**config.mk**
```make
export PLATFORM = asap7
export DESIGN_NAME = touch_calib_sequencer
export DESIGN_NICKNAME = d
export VERILOG_FILES = /design/src/rtl/image_seq_pkg.sv /design/src/rtl/frame_debounce.sv /design/src/rtl/touch_calib_sequencer.sv
export SDC_FILE = /design/constraint.sdc
export NUM_CORES = 1
export LEC_CHECK = 0
export ABC_AREA = 1
export BUFFER_PORTS_ARGS = -buffer_cell BUFx2_ASAP7_75t_R
export CORE_MARGIN = 2.5
export CORE_UTILIZATION = 30
export CORNER = TC
export DETAILED_ROUTE_END_ITERATION = 8
export SLEW_MARGIN = 20
export SYNTH_ARGS = -nofsm -noshare
export SYNTH_HDL_FRONTEND = slang
export SYNTH_SLANG_ARGS = --single-unit
```
**constraint.sdc**
```tcl
# times in ps, capacitances in fF
create_clock -name clock_i -period 445 [get_ports clock_i]
set_input_delay 66.75 -clock clock_i [delete_from_list [all_inputs] [get_ports clock_i]]
set_output_delay 66.75 -clock clock_i [all_outputs]
set_load 0.5 [all_outputs]
```
**src/rtl/image_seq_pkg.sv**
```systemverilog
// Shared types for the camera-frame / touch sequencer: FSM states, calibration modes,
// default coordinate width and a saturating counter helper.
package image_seq_pkg;

    localparam int CW_DEF = 10;

    typedef enum logic [1:0] {
        IDLE = 2'd0,
        REQ  = 2'd1,
        WAIT = 2'd2,
        EVAL = 2'd3
    } state_e;

    typedef enum logic [1:0] {
        NORMAL = 2'd0,
        CAL_TL = 2'd1,
        CAL_BR = 2'd2
    } mode_e;

    function automatic logic [7:0] sat_add8(input logic [7:0] a, input logic [1:0] b);
        logic [8:0] s;
        s = {1'b0, a} + {7'b0, b};
        return s[8] ? 8'hFF : s[7:0];
    endfunction

endpackage

```
**src/rtl/frame_debounce.sv**
```systemverilog
// Consecutive-touch-frame counter with lift (released) tracking; accept_o is combinational
// in the eval cycle. calib_i outranks everything and demands a lift before the next accept.
module frame_debounce
    import image_seq_pkg::*;
#(
    parameter int STABLE_FRAMES = 3
) (
    input  logic clock_i,
    input  logic reset_ni,
    input  logic calib_i,
    input  logic flush_i,
    input  logic eval_i,
    input  logic touch_i,
    output logic accept_o
);

    localparam int NW = $clog2(STABLE_FRAMES + 1);
    localparam logic [NW-1:0] CNT_MAX  = NW'(STABLE_FRAMES);
    localparam logic [NW-1:0] CNT_LAST = NW'(STABLE_FRAMES - 1);

    logic [NW-1:0] count_q, count_d;
    logic          released_q, released_d;

    always_comb begin
        count_d    = count_q;
        released_d = released_q;
        accept_o   = 1'b0;
        if (calib_i) begin
            count_d    = '0;
            released_d = 1'b0;
        end else if (flush_i) begin
            count_d = '0;
        end else if (eval_i) begin
            if (touch_i) begin
                if (count_q != CNT_MAX) count_d = count_q + 1'b1;
                // Only the frame that completes the run may accept; longer holds stay silent.
                if (count_q == CNT_LAST && released_q) begin
                    accept_o   = 1'b1;
                    released_d = 1'b0;
                end
            end else begin
                count_d    = '0;
                released_d = 1'b1;
            end
        end
    end

    always_ff @(posedge clock_i or negedge reset_ni) begin
        if (!reset_ni) begin
            count_q    <= '0;
            released_q <= 1'b1;
        end else begin
            count_q    <= count_d;
            released_q <= released_d;
        end
    end

endmodule

```
**src/rtl/touch_calib_sequencer.sv**
```systemverilog
// Frame-level controller for image_process: one frame_available per frame (2 cycles after tick), debounced
// touches and two-corner calibration. TOUCH_AVG_EN averages each accepted touch with the previous one.
module touch_calib_sequencer
    import image_seq_pkg::*;
#(
    parameter int STABLE_FRAMES = 3,
    parameter int TIMEOUT       = 1024,
    parameter int CW            = CW_DEF
) (
    input  logic          clock_i,
    input  logic          reset_ni,
    input  logic          frame_tick_i,
    input  logic          calib_req_i,
    input  logic          raw_sel_i,
    input  logic          touch_i,
    input  logic          touch_ready_i,
    input  logic [CW-1:0] touch_h_i,
    input  logic [CW-1:0] touch_v_i,
    output logic          frame_available_o,
    output logic          display_raw_o,
    output logic          blank_frame_o,
    output logic          write_top_left_o,
    output logic          write_bottom_right_o,
    output logic          calib_done_o,
    output logic          touch_valid_o,
    output logic [CW-1:0] touch_x_o,
    output logic [CW-1:0] touch_y_o,
    output logic [7:0]    overrun_cnt_o
);

    localparam int TW = $clog2(TIMEOUT);
    localparam logic [TW-1:0] TMO_LAST = TW'(TIMEOUT - 1);

    state_e        state_q, state_d;
    mode_e         mode_q, mode_d;
    logic          pending_q, pending_d;
    logic [TW-1:0] tmo_q, tmo_d;
    logic          smp_touch_q;
    logic [CW-1:0] smp_h_q, smp_v_q;
    logic          fa_q, fa_d;
    logic          raw_q, raw_d;
    logic          done_q, done_d;
    logic          tv_q, tv_d;
    logic          wtl_q, wtl_d;
    logic          wbr_q, wbr_d;
    logic [CW-1:0] tx_q, tx_d, ty_q, ty_d;
    logic [7:0]    ovr_q, ovr_d;
    logic          eval, tmo_hit, drop, accept;
    logic [CW-1:0] new_x, new_y;

    frame_debounce #(.STABLE_FRAMES(STABLE_FRAMES)) u_debounce (
        .clock_i  (clock_i),
        .reset_ni (reset_ni),
        .calib_i  (calib_req_i),
        .flush_i  (tmo_hit),
        .eval_i   (eval),
        .touch_i  (smp_touch_q),
        .accept_o (accept)
    );

`ifdef TOUCH_AVG_EN
    logic          have_prev_q;
    logic [CW:0]   sum_x, sum_y;
    assign sum_x = {1'b0, tx_q} + {1'b0, smp_h_q};
    assign sum_y = {1'b0, ty_q} + {1'b0, smp_v_q};
    assign new_x = have_prev_q ? sum_x[CW:1] : smp_h_q;
    assign new_y = have_prev_q ? sum_y[CW:1] : smp_v_q;

    // Averaging history restarts after reset and after each completed calibration.
    always_ff @(posedge clock_i or negedge reset_ni) begin
        if (!reset_ni)  have_prev_q <= 1'b0;
        else if (wbr_d) have_prev_q <= 1'b0;
        else if (tv_d)  have_prev_q <= 1'b1;
    end
`else
    assign new_x = smp_h_q;
    assign new_y = smp_v_q;
`endif

    always_comb begin
        state_d   = state_q;
        pending_d = pending_q;
        tmo_d     = tmo_q;
        fa_d      = 1'b0;
        eval      = 1'b0;
        tmo_hit   = 1'b0;
        drop      = 1'b0;
        case (state_q)
            IDLE: if (frame_tick_i || pending_q) begin
                state_d   = REQ;
                pending_d = 1'b0;
            end
            REQ: begin
                fa_d    = 1'b1;
                tmo_d   = '0;
                state_d = WAIT;
            end
            WAIT: if (touch_ready_i) begin
                state_d = EVAL;
            end else if (tmo_q == TMO_LAST) begin
                state_d = IDLE;
                tmo_hit = 1'b1;
            end else begin
                tmo_d = tmo_q + 1'b1;
            end
            EVAL: begin
                eval    = 1'b1;
                state_d = IDLE;
            end
            default: state_d = IDLE;
        endcase
        // One frame may queue while busy; anything beyond that is lost.
        if (frame_tick_i && state_q != IDLE) begin
            if (pending_q) drop = 1'b1;
            else           pending_d = 1'b1;
        end
    end

    always_comb begin
        mode_d = mode_q;
        done_d = done_q;
        tv_d   = 1'b0;
        wtl_d  = 1'b0;
        wbr_d  = 1'b0;
        tx_d   = tx_q;
        ty_d   = ty_q;
        if (calib_req_i) begin
            mode_d = CAL_TL;
            done_d = 1'b0;
        end else if (accept) begin
            case (mode_q)
                CAL_TL: begin
                    wtl_d  = 1'b1;
                    mode_d = CAL_BR;
                end
                CAL_BR: begin
                    wbr_d  = 1'b1;
                    mode_d = NORMAL;
                    done_d = 1'b1;
                end
                default: begin
                    tv_d = 1'b1;
                    tx_d = new_x;
                    ty_d = new_y;
                end
            endcase
        end
        raw_d = raw_sel_i && (mode_d == NORMAL);
        ovr_d = sat_add8(ovr_q, {1'b0, drop} + {1'b0, tmo_hit});
    end

    always_ff @(posedge clock_i or negedge reset_ni) begin
        if (!reset_ni) begin
            state_q     <= IDLE;
            mode_q      <= NORMAL;
            pending_q   <= 1'b0;
            tmo_q       <= '0;
            smp_touch_q <= 1'b0;
            smp_h_q     <= '0;
            smp_v_q     <= '0;
            fa_q        <= 1'b0;
            raw_q       <= 1'b0;
            done_q      <= 1'b0;
            tv_q        <= 1'b0;
            wtl_q       <= 1'b0;
            wbr_q       <= 1'b0;
            tx_q        <= '0;
            ty_q        <= '0;
            ovr_q       <= '0;
        end else begin
            state_q   <= state_d;
            mode_q    <= mode_d;
            pending_q <= pending_d;
            tmo_q     <= tmo_d;
            if (state_q == WAIT && touch_ready_i) begin
                smp_touch_q <= touch_i;
                smp_h_q     <= touch_h_i;
                smp_v_q     <= touch_v_i;
            end
            fa_q   <= fa_d;
            raw_q  <= raw_d;
            done_q <= done_d;
            tv_q   <= tv_d;
            wtl_q  <= wtl_d;
            wbr_q  <= wbr_d;
            tx_q   <= tx_d;
            ty_q   <= ty_d;
            ovr_q  <= ovr_d;
        end
    end

    assign frame_available_o    = fa_q;
    assign display_raw_o        = raw_q;
    assign blank_frame_o        = (mode_q != NORMAL);
    assign write_top_left_o     = wtl_q;
    assign write_bottom_right_o = wbr_q;
    assign calib_done_o         = done_q;
    assign touch_valid_o        = tv_q;
    assign touch_x_o            = tx_q;
    assign touch_y_o            = ty_q;
    assign overrun_cnt_o        = ovr_q;

endmodule

```
==> results of run 1 <==
-- cell families after synthesis --
kind of cell,after synthesis,share of synthesized area
other,1,0.0008567
adder cells (fa/ha/maj),1,0.003998
XOR/XNOR,2,0.006282
AO/OA/AOI/OAI,99,0.2056
flip-flops,73,0.5420
buffers and inverters,74,0.07738
AND/OR/NAND/NOR,83,0.1639
-- registers in the layout (all words and copies together), names as in the netlist, 8 cells and up --
name / count
tmo_q: 10
new_y: 10
touch_x_o: 10
overrun_cnt_o: 8
new_x: 10
touch_y_o: 10
-- path summary, 6_finish.rpt --
kind                       startpoint               end  slack (ps)  cells after the start
max                          tmo_q[1]  overrun_cnt_o[5]          24                     16
min                         raw_sel_i     display_raw_o          17                      3
max reg2reg                  tmo_q[1]  overrun_cnt_o[5]          24                     16
min reg2reg                  new_y[6]      touch_y_o[6]          55                      1
max in group asynchronous    reset_ni      touch_x_o[7]         291                      2
min in group asynchronous    reset_ni      touch_y_o[2]          40                      1
-- timing repair --
action	CTS	global route
setup buffers	0	1
endpoints found under the hold margin	0	0
endpoints found under the setup margin	0	2
-- cells in the mapped netlist --
cell type,count,area share
BUFx4,2,0.0040
NOR2x1,37,0.063
AO21x1,33,0.057
AND2x2,2,0.0034
DFFASRHQNx1,73,0.54
INVx2,2,0.0023
BUFx2,7,0.010
OA21x2,6,0.012
OA211x2,1,0.0023
NOR3x1,3,0.0094
AO32x1,1,0.0023
XNOR2x2,2,0.0063
AOI21x1,50,0.11
FAx1,1,0.0040
BUFx6f,3,0.0086
AND3x4,1,0.0040
OR3x1,6,0.010
NAND3x1,5,0.016
INVx3,2,0.0029
AND3x1,6,0.010
INVx1,58,0.050
NAND2x2,4,0.011
TIEHIx1,1,0.00086
OAI21x1,8,0.018
NOR2x2,3,0.0086
NAND2x1,16,0.027
-- worst max-delay path, stage by stage, from the launching register on --
cell and delay [ps]:
DFFASRHQNx1 72, NOR2x2 25, NAND2x2 24, NOR2x2 22, NAND2x2 19, NOR2x1 21, FAx1 31, INVx1 19
NAND2x1 21, NOR2x1 17, NAND2x1 20, NOR2x1 23, NAND2x1 20, INVx1 19, AND3x1 29, INVx2 18
OAI21x1 13
-- per-layer routing --
layer / vias up / global-route usage / part of all wire
M7: - / 0 / 0
M6: 0 / 0 / 0
M5: 0 / 0.01768 / 0.051
M4: 45 / 0.02106 / 0.11
M3: 172 / 0.06654 / 0.42
M2: 1824 / 0.09106 / 0.42
M1: 1251 / - / -
-- per-stage QoR --
stage / util / total power, mW / setup WS, ps
2_1_floorplan: - / 0.4164 / 47.96
3_3_place_gp: 0.3699 / 0.4542 / 28.77
3_5_place_dp: 0.3699 / 0.4548 / 21.81
4_1_cts: 0.3783 / 0.5692 / 19.31
5_1_grt: 0.3788 / 0.5899 / 0.5285
6_report: 0.3788 / 0.5643 / 23.68
-- cell type report --
type                            count  area (µm²)  area share
Tie cell                           73       3.193     0.05125
Sequential cell                    73       27.67      0.4442
Clock inverter                      3      0.2187    0.003510
Tap cell                           94       2.741     0.04400
Inverter                           62       2.799     0.04493
Multi-Input combinational cell    185       19.39      0.3113
Timing Repair Buffer               68       5.118     0.08214
Clock buffer                       11       1.166     0.01872
-- power groups by stage --
stage | clock network [mW] | logic (mW) | registers (mW)
2_1_floorplan | 0 | 0.157 | 0.259
3_3_place_gp | 0 | 0.191 | 0.263
3_5_place_dp | 0 | 0.192 | 0.263
4_1_cts | 0.118 | 0.193 | 0.258
5_1_grt | 0.124 | 0.204 | 0.261
6_report | 0.114 | 0.192 | 0.258
==> impl_results.md, run 1 <==
- M2 wire length: 428 µm
- Setup_tns: 0 ps
- CTS tree: built
- Sequential share of the synthesized area: 0.5420
- Final Hold Violating Endpoints: 0
- Grt total ovfl: 0
- Cell variety after synth: 26
- Synth-to-layout area growth: 22.02%
- Row Count: 47
- Worst-path maximum fanout: 4
- I/O pin count: 62
- Fin area: 62.30 µm²
- Syn Area/Cell: 0.1533 µm²
- Mapped cell area: 51.06 µm²
- Clock Latency Late Sink: 63 ps
- Final setup violation count: 0
- Die Area: 325.6 µm²
- Worst Path Required: 503 ps
- Max Slew Vio Count: 0
- Avg WL per Cell: 1.812 µm
- Sw frac: 0.3741
- Leak: 39.78 nW
- Gpl congestion: 0.5346
- Clock power share: 0.203
- 1st-pass router iterations: 2
- Core Area: 164.5 µm²
- Switch Pwr: 0.2111 mW
- Dpl cell area: 60.83 µm²
- Non-filler cells, final: 569
- Fmax: 2373 MHz
- Die Height: 18.05 µm
- H-Tree Depth: 3
- Pint: 0.3531 mW
- Cts bufs inserted: 9
- Via count: 3292
- Min Tclk post-route: 421.3 ps
- Fillcell total: 794
- Tot GR Track Use: 0.03961
- Startpoint types: flip-flop
- Worst hold path class: primary input to flip-flop
- Worst vdd ir: 1.912 mV
- Post-cts resize count: 0
- Vias per inst: 5.786
- Final cycle utilization of the critical path: 0.9468
- Routed WL: 1031 µm
- Hold-fix buffers at CTS: 0
- Syn. warnings: 1
- Part of the power in registers: 0.457
- Power Density: 9057 nW/µm²
- HPWL after DPL: 772 µm
- Largest net degree at the start of global routing: 47
- First-pass GRT wire length: 1607 µm
- Worst-margin pin slew: 218.5 ps
- Sink Count: 73
- Fin nets: 500
- Skew final: 3.857 ps
- Relative slew slack: 0.3173
- Commonest cells after routing, fill and taps aside: 73 x DFFASRHQNx1, 73 x TIEHIx1, 62 x BUFx2
- RSZ-0062 raised after global routing: no
- Number of global-route vias before repair: 3030
- Share of layout cells above drive strength 1: 0.2211
- Post-synthesis cell count: 333
- M3 WL post-DR: 436 µm
- Number of port buffers: 61
- Horiz. Die Dim: 18.05 µm
- Comb power frac: 0.340
- #FFs+latches synth: 73
- Crit path DAT: 479 ps
- Root buf cell: BUFx4
- Clock slew at reported path FFs: 22 ps
- Worst Setup End Kind: flip-flop
- Routed Antenna Nets: 0
- DR iter-0 viols: 83
- Status: finished, final reports clean
- Placed cells: 554
- Maxcap violations: 0
- Maximum buffer depth of the clock tree: 2
- CP Class: flip-flop to flip-flop
- Fin Hold WS: 17.49 ps
- Post-route DRC: 0
- Initial Util: 0.3105
- DR WL M4: 113 µm
- Ant. Diodes: 0
(Power assumes the default switching activity.)
==> run 2, diff against run 1 <==
Settings changed: CORE_UTILIZATION 30 to 35.
==> run 2 against run 1 <==
Compared with the run above: global-route usage is 0.30 points higher; sequential power hardly changed; die area is 10% lower; final cell count is 1.4% lower; sequential share of layout area is 0.083 points lower; register-to-register slack better by 6 ps; largest cell class unchanged.
==> impl_results.md, run 2 (same netlist as run 1, synthesis figures left out) <==
- Worst-margin pin slew: 213.7 ps (-4.781 ps)
- Fillcell total: 716 (-9.8%)
- Final setup violation count: 0 (unchanged)
- HPWL after DPL: 743.1 µm (-3.7%)
- CTS tree: built
- Clock Latency Late Sink: 64 ps (about the same)
- Placed cells: 545 (-1.6%)
- Horiz. Die Dim: 17.08 µm (-5.4%)
- Synth-to-layout area growth: 22.24%
- Final Hold Violating Endpoints: 0 (unchanged)
- Non-filler cells, final: 561 (-1.4%)
- I/O pin count: 62 (unchanged)
- CP Cell Sequence: NOR2x2 -> NAND2x2 -> NOR2x2 -> NAND2x2 -> NOR2x1 -> FAx1 -> INVx1 -> NAND2x1 -> NOR2x1 -> NAND2x1 -> NOR2x1 -> NAND2x1 -> INVx1 -> AND3x1 -> INVx2 -> OAI21x1
- RSZ-0062 raised after global routing: no
- First-pass GRT wire length: 1562 µm (-2.8%)
- Fin Hold WS: 17.08 ps (-0.4081 ps)
- Initial Util: 0.3669 (+0.05639)
- Avg WL per Cell: 1.811 µm (about the same)
- Number of port buffers: 61 (unchanged)
- Leak: 40.37 nW (+1.5%)
- Share of layout cells above drive strength 1: 0.2211 (unchanged)
- Ant. Diodes: 0 (unchanged)
- Routed Antenna Nets: 0 (unchanged)
- Startpoint types: flip-flop
- Core Area: 139.2 µm² (-15%)
- CP peak stage delay: 73 ps (about the same)
- Root buf cell: BUFx4
- Delay-heaviest family, CP: simple AND/OR/NAND/NOR gates
- Hold-fix buffers at CTS: 0 (unchanged)
- Relative slew slack: 0.3322 (+0.01494)
- Vias per inst: 6.007 (+3.8%)
- Min Tclk post-route: 414.9 ps (-6.391 ps)
- Buf+Inv Stages, Crit Path: 3 (unchanged)
- Fmax: 2410 MHz (+1.5%)
- DR iter-0 viols: 89 (+7.2%)
- 1st-pass router iterations: 4 (+2)
- Critical path's slowest cell: DFFASRHQNx1
- Maxcap violations: 0 (unchanged)
- Status: finished, final reports clean
- Final cycle utilization of the critical path: 0.9324 (-0.01436)
- Max Slew Vio Count: 0 (unchanged)
- Post-route DRC: 0 (unchanged)
- Maximum buffer depth of the clock tree: 2 (unchanged)
- Setup_tns: 0 ps (unchanged)
- Worst Setup End Kind: flip-flop
- Worst hold path class: primary input to flip-flop
- Routed WL: 1016 µm (-1.5%)
- Sink Count: 73 (unchanged)
- Worst Path Required: 503 ps (about the same)
- Power Density: 9404 nW/µm² (+3.8%)
- Post-CTS Setup Repair Bufs: 0 (unchanged)
- Via count: 3370 (+2.4%)
- Post-cts resize count: 0 (unchanged)
- Fin area: 62.42 µm² (+0.19%)
- Number of global-route vias before repair: 2983 (-1.6%)
- H-Tree Depth: 3 (unchanged)
- Crit path DAT: 473 ps (-6 ps)
- CP Class: flip-flop to flip-flop
- Dpl cell area: 60.57 µm² (-0.43%)
- Fin nets: 499 (-0.20%)
- Tot GR Track Use: 0.04263 (+0.003016)
- Grt total ovfl: 0 (unchanged)
- Commonest cells after routing, fill and taps aside: 73 x DFFASRHQNx1, 73 x TIEHIx1, 61 x BUFx2
- Largest net degree at the start of global routing: 46 (-2.1%)
- Row Count: 43 (-8.5%)
- Final Core Density: 0.4485 (+0.06965)
- Gpl congestion: 0.5140 (-3.9%)
- Die Height: 17.08 µm (-5.4%)
- Clock slew at reported path FFs: 23 ps (about the same)
- Worst-path maximum fanout: 4 (unchanged)
- Worst vdd ir: 2.871 mV (+50%)
- Skew final: 4.123 ps (+0.2656 ps)
- Cts bufs inserted: 9 (unchanged)
- Die Area: 291.7 µm² (-10%)
## run 2: cell count changes in the layout (fill, tap and decap cells not counted)
cell / previous run / this run
INVx5: 0 / 1
BUFx2: 62 / 61
BUFx3: 6 / 4
INVx4: 0 / 1
BUFx6f: 1 / 2
BUFx10: 0 / 2
INVx3: 5 / 3
## run 2: worst paths after layout
check                      startpoint                to  slack, ps  cells past startpoint
max                          tmo_q[1]  overrun_cnt_o[4]         30                     16
min                         raw_sel_i     display_raw_o         17                      3
max reg2reg                  tmo_q[1]  overrun_cnt_o[4]         30                     16
min reg2reg                  new_y[0]      touch_y_o[0]         56                      1
max in group asynchronous    reset_ni        state_q[0]        300                      2
min in group asynchronous    reset_ni          new_x[5]         39                      1
## run 2: area by class of cell
cell class              count  area [µm²]  share of cell area
repair buffers             67       5.088             0.08152
tie cells                  73       3.193             0.05116
inverters                  62       2.799             0.04485
multi-input cells         185       19.39              0.3107
clock buffers              12       1.502             0.02406
clock inverters             3      0.2624            0.004205
well taps                  86       2.508             0.04018
flip-flops and latches     73       27.67              0.4434
## run 2: power breakdown
part,internal [mW],switching (mW),leakage [nW]
clock network,0.0659,0.0701,2.23
logic,0.0879,0.105,26.7
registers,0.217,0.0413,11.4
total,0.371,0.216,40.4
## run 2: layer usage
metal | global-route usage | wire [µm]
M2 | 0.09822 | 412
M3 | 0.07099 | 424
M4 | 0.02276 | 124
M5 | 0.01950 | 53
M6 | 0 | 0
M7 | 0 | 0
## run 2: worst register-to-register path, stage delays in order, from the launching register on
cell,delay [ps]
DFFASRHQNx1,73
NOR2x2,20
NAND2x2,21
NOR2x2,21
NAND2x2,19
NOR2x1,20
FAx1,33
INVx1,20
NAND2x1,21
NOR2x1,17
NAND2x1,21
NOR2x1,24
NAND2x1,20
INVx1,20
AND3x1,30
INVx2,19
OAI21x1,13
## run 2: per-stage QoR
step	power, mW	worst slack [ps]
after floorplan	0.4164	47.96
after global placement	0.4542	29.76
after detailed placement	0.4557	23.48
after CTS	0.5916	19.91
after global routing	0.6130	3.891
final	0.5869	30.07
==> run 3, diff against run 2 <==
Settings changed: ABC_AREA 1 to 0, CORE_ASPECT_RATIO from default to 0.75, CORE_UTILIZATION 35 to 25.
==> run 3 against run 2 <==
Compared with the run above: sequential share of layout area up 2.6 points; final cell count down 5.9%; die area up 24%; fmax down 2.5%; non-clock buffer count down 1; via count down 9.1%; worst hold slack worse by 2.5 ps; largest power group unchanged; routed wire length down 4.0%; clock power down 11%; final area down 5.5%.
==> impl_results.md, run 3 <==
- Status: finished, final reports clean
- Source of the worst hold timing path: calib_req_i
- Avg WL per Cell: 1.847 µm (+2.0%)
- Horiz. Die Dim: 21.10 µm (+24%)
- M2 wire length: 399 µm (-3.2%)
- Max Slew Vio Count: 0 (unchanged)
- Root buf cell: BUFx4
- Row Count: 43 (unchanged)
- Clock slew at reported path FFs: 26 ps (+3 ps)
- DR WL M4: 108 µm (-13%)
- Power Density: 9488 nW/µm² (+0.90%)
- Post-CTS Setup Repair Bufs: 0 (unchanged)
- Synth async-reset ratio: 1.000 (unchanged)
- Largest net degree at the start of global routing: 44 (-4.3%)
- Die Height: 17.07 µm (about the same)
- Setup_tns: 0 ps (unchanged)
- Cts bufs inserted: 9 (unchanged)
- Post-cts resize count: 0 (unchanged)
- Mapped cell area: 48.60 µm² (-4.8%)
- Grt total ovfl: 0 (unchanged)
- RSZ-0062 raised after global routing: no
- Commonest cells after routing, fill and taps aside: 73 x DFFASRHQNx1, 73 x TIEHIx1, 62 x BUFx2
- Biggest area consumer among synthesized cells: DFFASRHQNx1
- Fillcell total: 886 (+24%)
- Delay-heaviest family, CP: simple AND/OR/NAND/NOR gates
- Hold Path Cell Cnt: 2 (-1)
- Routed WL: 975 µm (-4.0%)
- First-pass GRT wire length: 1523 µm (-2.5%)
- Post-route DRC: 0 (unchanged)
- Most common cell in the netlist: DFFASRHQNx1
- Relative slew slack: 0.5048 (+0.1726)
- Leak: 39.07 nW (-3.2%)
- HPWL after DPL: 729.3 µm (-1.9%)
- Sink Count: 73 (unchanged)
- Ant. Diodes: 0 (unchanged)
- Startpoint types: flip-flop
- DR iter-0 viols: 53 (-40%)
- Top FF cell, synth: DFFASRHQNx1
- Sequential share of the synthesized area: 0.5695 (+0.02748)
- Buf+Inv Stages, Crit Path: 1 (-2)
- Critical path's slowest cell: DFFASRHQNx1
- Worst R2R End: overrun_cnt_o[5]
- Initial Util: 0.2610 (-0.1059)
- Final setup violation count: 0 (unchanged)
- CTS tree: built
- Worst hold path class: primary input to flip-flop
- Worst-margin pin slew: 158.5 ps (-55.24 ps)
- CP peak stage delay: 78 ps (+5 ps)
- #FFs+latches synth: 73 (unchanged)
- Maxcap violations: 0 (unchanged)
- Core Area: 186.2 µm² (+34%)
- Die Area: 360.2 µm² (+24%)
- Cell variety after synth: 32 (+23%)
- Number of global-route vias before repair: 2828 (-5.2%)
- Skew final: 5.204 ps (+1.081 ps)
- Worst-path maximum fanout: 5 (+1)
- Vias per inst: 5.803 (-3.4%)
- Maximum buffer depth of the clock tree: 2 (unchanged)
- CP Cell Sequence: OR4x1 -> NOR2x1 -> AND3x1 -> FAx1 -> OR4x1 -> OR3x1 -> INVx1 -> AND3x1 -> AO21x1
- M3 WL post-DR: 423 µm (-0.24%)
- Worst vdd ir: 2.307 mV (-20%)
- Share of layout cells above drive strength 1: 0.2828 (+0.06175)
- Setup slack, reg-to-reg: 19 ps (-11 ps)
- Min Tclk post-route: 425.7 ps (+10.74 ps)
- Routed Antenna Nets: 0 (unchanged)
- Hold Path End: u_debounce.released_q
- Syn. warnings: 1 (unchanged)
- Fmax: 2349 MHz (-2.5%)
- 1st-pass router iterations: 4 (unchanged)
- Worst Reg-to-Reg Cells: 9 (-7)
- Worst Setup End Kind: flip-flop
- Clock Latency Late Sink: 64 ps (about the same)
- Post-synthesis cell count: 301 (-9.6%)
- Post-synth top area share: 0.5695 (+0.02748)
- Fin nets: 466 (-6.6%)
- Crit path DAT: 471 ps (-2 ps)
- H-Tree Depth: 3 (unchanged)
- Final Hold Violating Endpoints: 0 (unchanged)
- Setup WS pre-CTS: 27.23 ps (+3.755 ps)
- Hold-fix buffers at CTS: 0 (unchanged)
- Worst Path Required: 490 ps (-13 ps)
- Most frequent cells after synthesis: 73 x DFFASRHQNx1, 43 x INVx1, 28 x AO21x1, 28 x NAND2x1, 28 x NOR2x1
- Synth area leaders: DFFASRHQNx1 57%, OA21x2 5.3%, AO21x1 5.0%
- Gpl congestion: 0.5006 (-2.6%)
- Tot GR Track Use: 0.03378 (-0.008853)
- R2R Path Start: tmo_q[0]
- CP Class: flip-flop to flip-flop
- PnR worst setup slack: 19.33 ps (-10.74 ps)
- Number of port buffers: 61 (unchanged)
- Via count: 3064 (-9.1%)
- Synth-to-layout area growth: 21.33%
- Final cycle utilization of the critical path: 0.9566 (+0.02413)
- I/O pin count: 62 (unchanged)
- Syn Area/Cell: 0.1614 µm² (+5.3%)
[run 3: worst max-delay path by stage]
stage,startpoint,endpoint,slack (ps),depth (start not counted)
after floorplan,tmo_q[4],overrun_cnt_o[3],51,9
final,tmo_q[0],overrun_cnt_o[5],19,9
after global routing,tmo_q[0],overrun_cnt_o[5],7,9
after CTS,tmo_q[0],overrun_cnt_o[5],23,9
after detailed placement,tmo_q[0],overrun_cnt_o[5],27,9
after global placement,tmo_q[0],overrun_cnt_o[3],38,9
[run 3: cells by family (layout without fill, tap and decap cells)]
logic type,count (synthesis),count (layout),share of synthesized area
AO/OA/AOI/OAI,76,76,0.1692
XOR/XNOR,5,5,0.01680
adder cells (fa/ha/maj),1,1,0.004200
flip-flops,73,73,0.5695
other,1,73,0.0009001
buffers and inverters,57,126,0.07621
AND/OR/NAND/NOR,88,88,0.1632
[run 3: metal layers]
metal  share of wire  vias up  track usage
M5             0.045        0      0.01383
M2              0.41     1725      0.07566
M1                 -     1167            -
M6                 0        0            0
M3              0.43      136      0.05550
M7                 0        -            0
M4              0.11       36      0.02218
[run 3: cell type report]
cell class / instances / area, µm² / area share
clock buffers: 11 / 1.196 / 0.02028
clock inverters: 4 / 0.3353 / 0.005687
inverters: 45 / 1.997 / 0.03388
multi-input cells: 170 / 17.18 / 0.2913
flip-flops and latches: 73 / 27.67 / 0.4693
well taps: 86 / 2.508 / 0.04253
tie cells: 73 / 3.193 / 0.05415
repair buffers: 66 / 4.884 / 0.08284
[run 3: per-stage QoR]
step | instance area (µm²) | power (mW) | utilization | std cells | hold slack [ps]
3_5_place_dp | 57.43 | 0.4436 | 0.3084 | 513 | 60.72
3_3_place_gp | 57.43 | 0.4404 | 0.3084 | 513 | 57.40
4_1_cts | 58.96 | 0.5658 | 0.3167 | 528 | 11.81
2_1_floorplan | 51.74 | 0.4080 | - | 373 | 40.08
5_1_grt | 58.96 | 0.5853 | 0.3167 | 528 | 10.14
6_report | 58.96 | 0.5594 | 0.3167 | 528 | 14.54
[run 3: where the power goes]
| part | switching, mW | leakage, nW | internal (mW) |
|---|---|---|---|
| Clock | 0.0692 | 1.83 | 0.0522 |
| Sequential | 0.0468 | 11.5 | 0.220 |
| Combinational | 0.0882 | 25.8 | 0.0833 |
| Total | 0.204 | 39.1 | 0.355 |
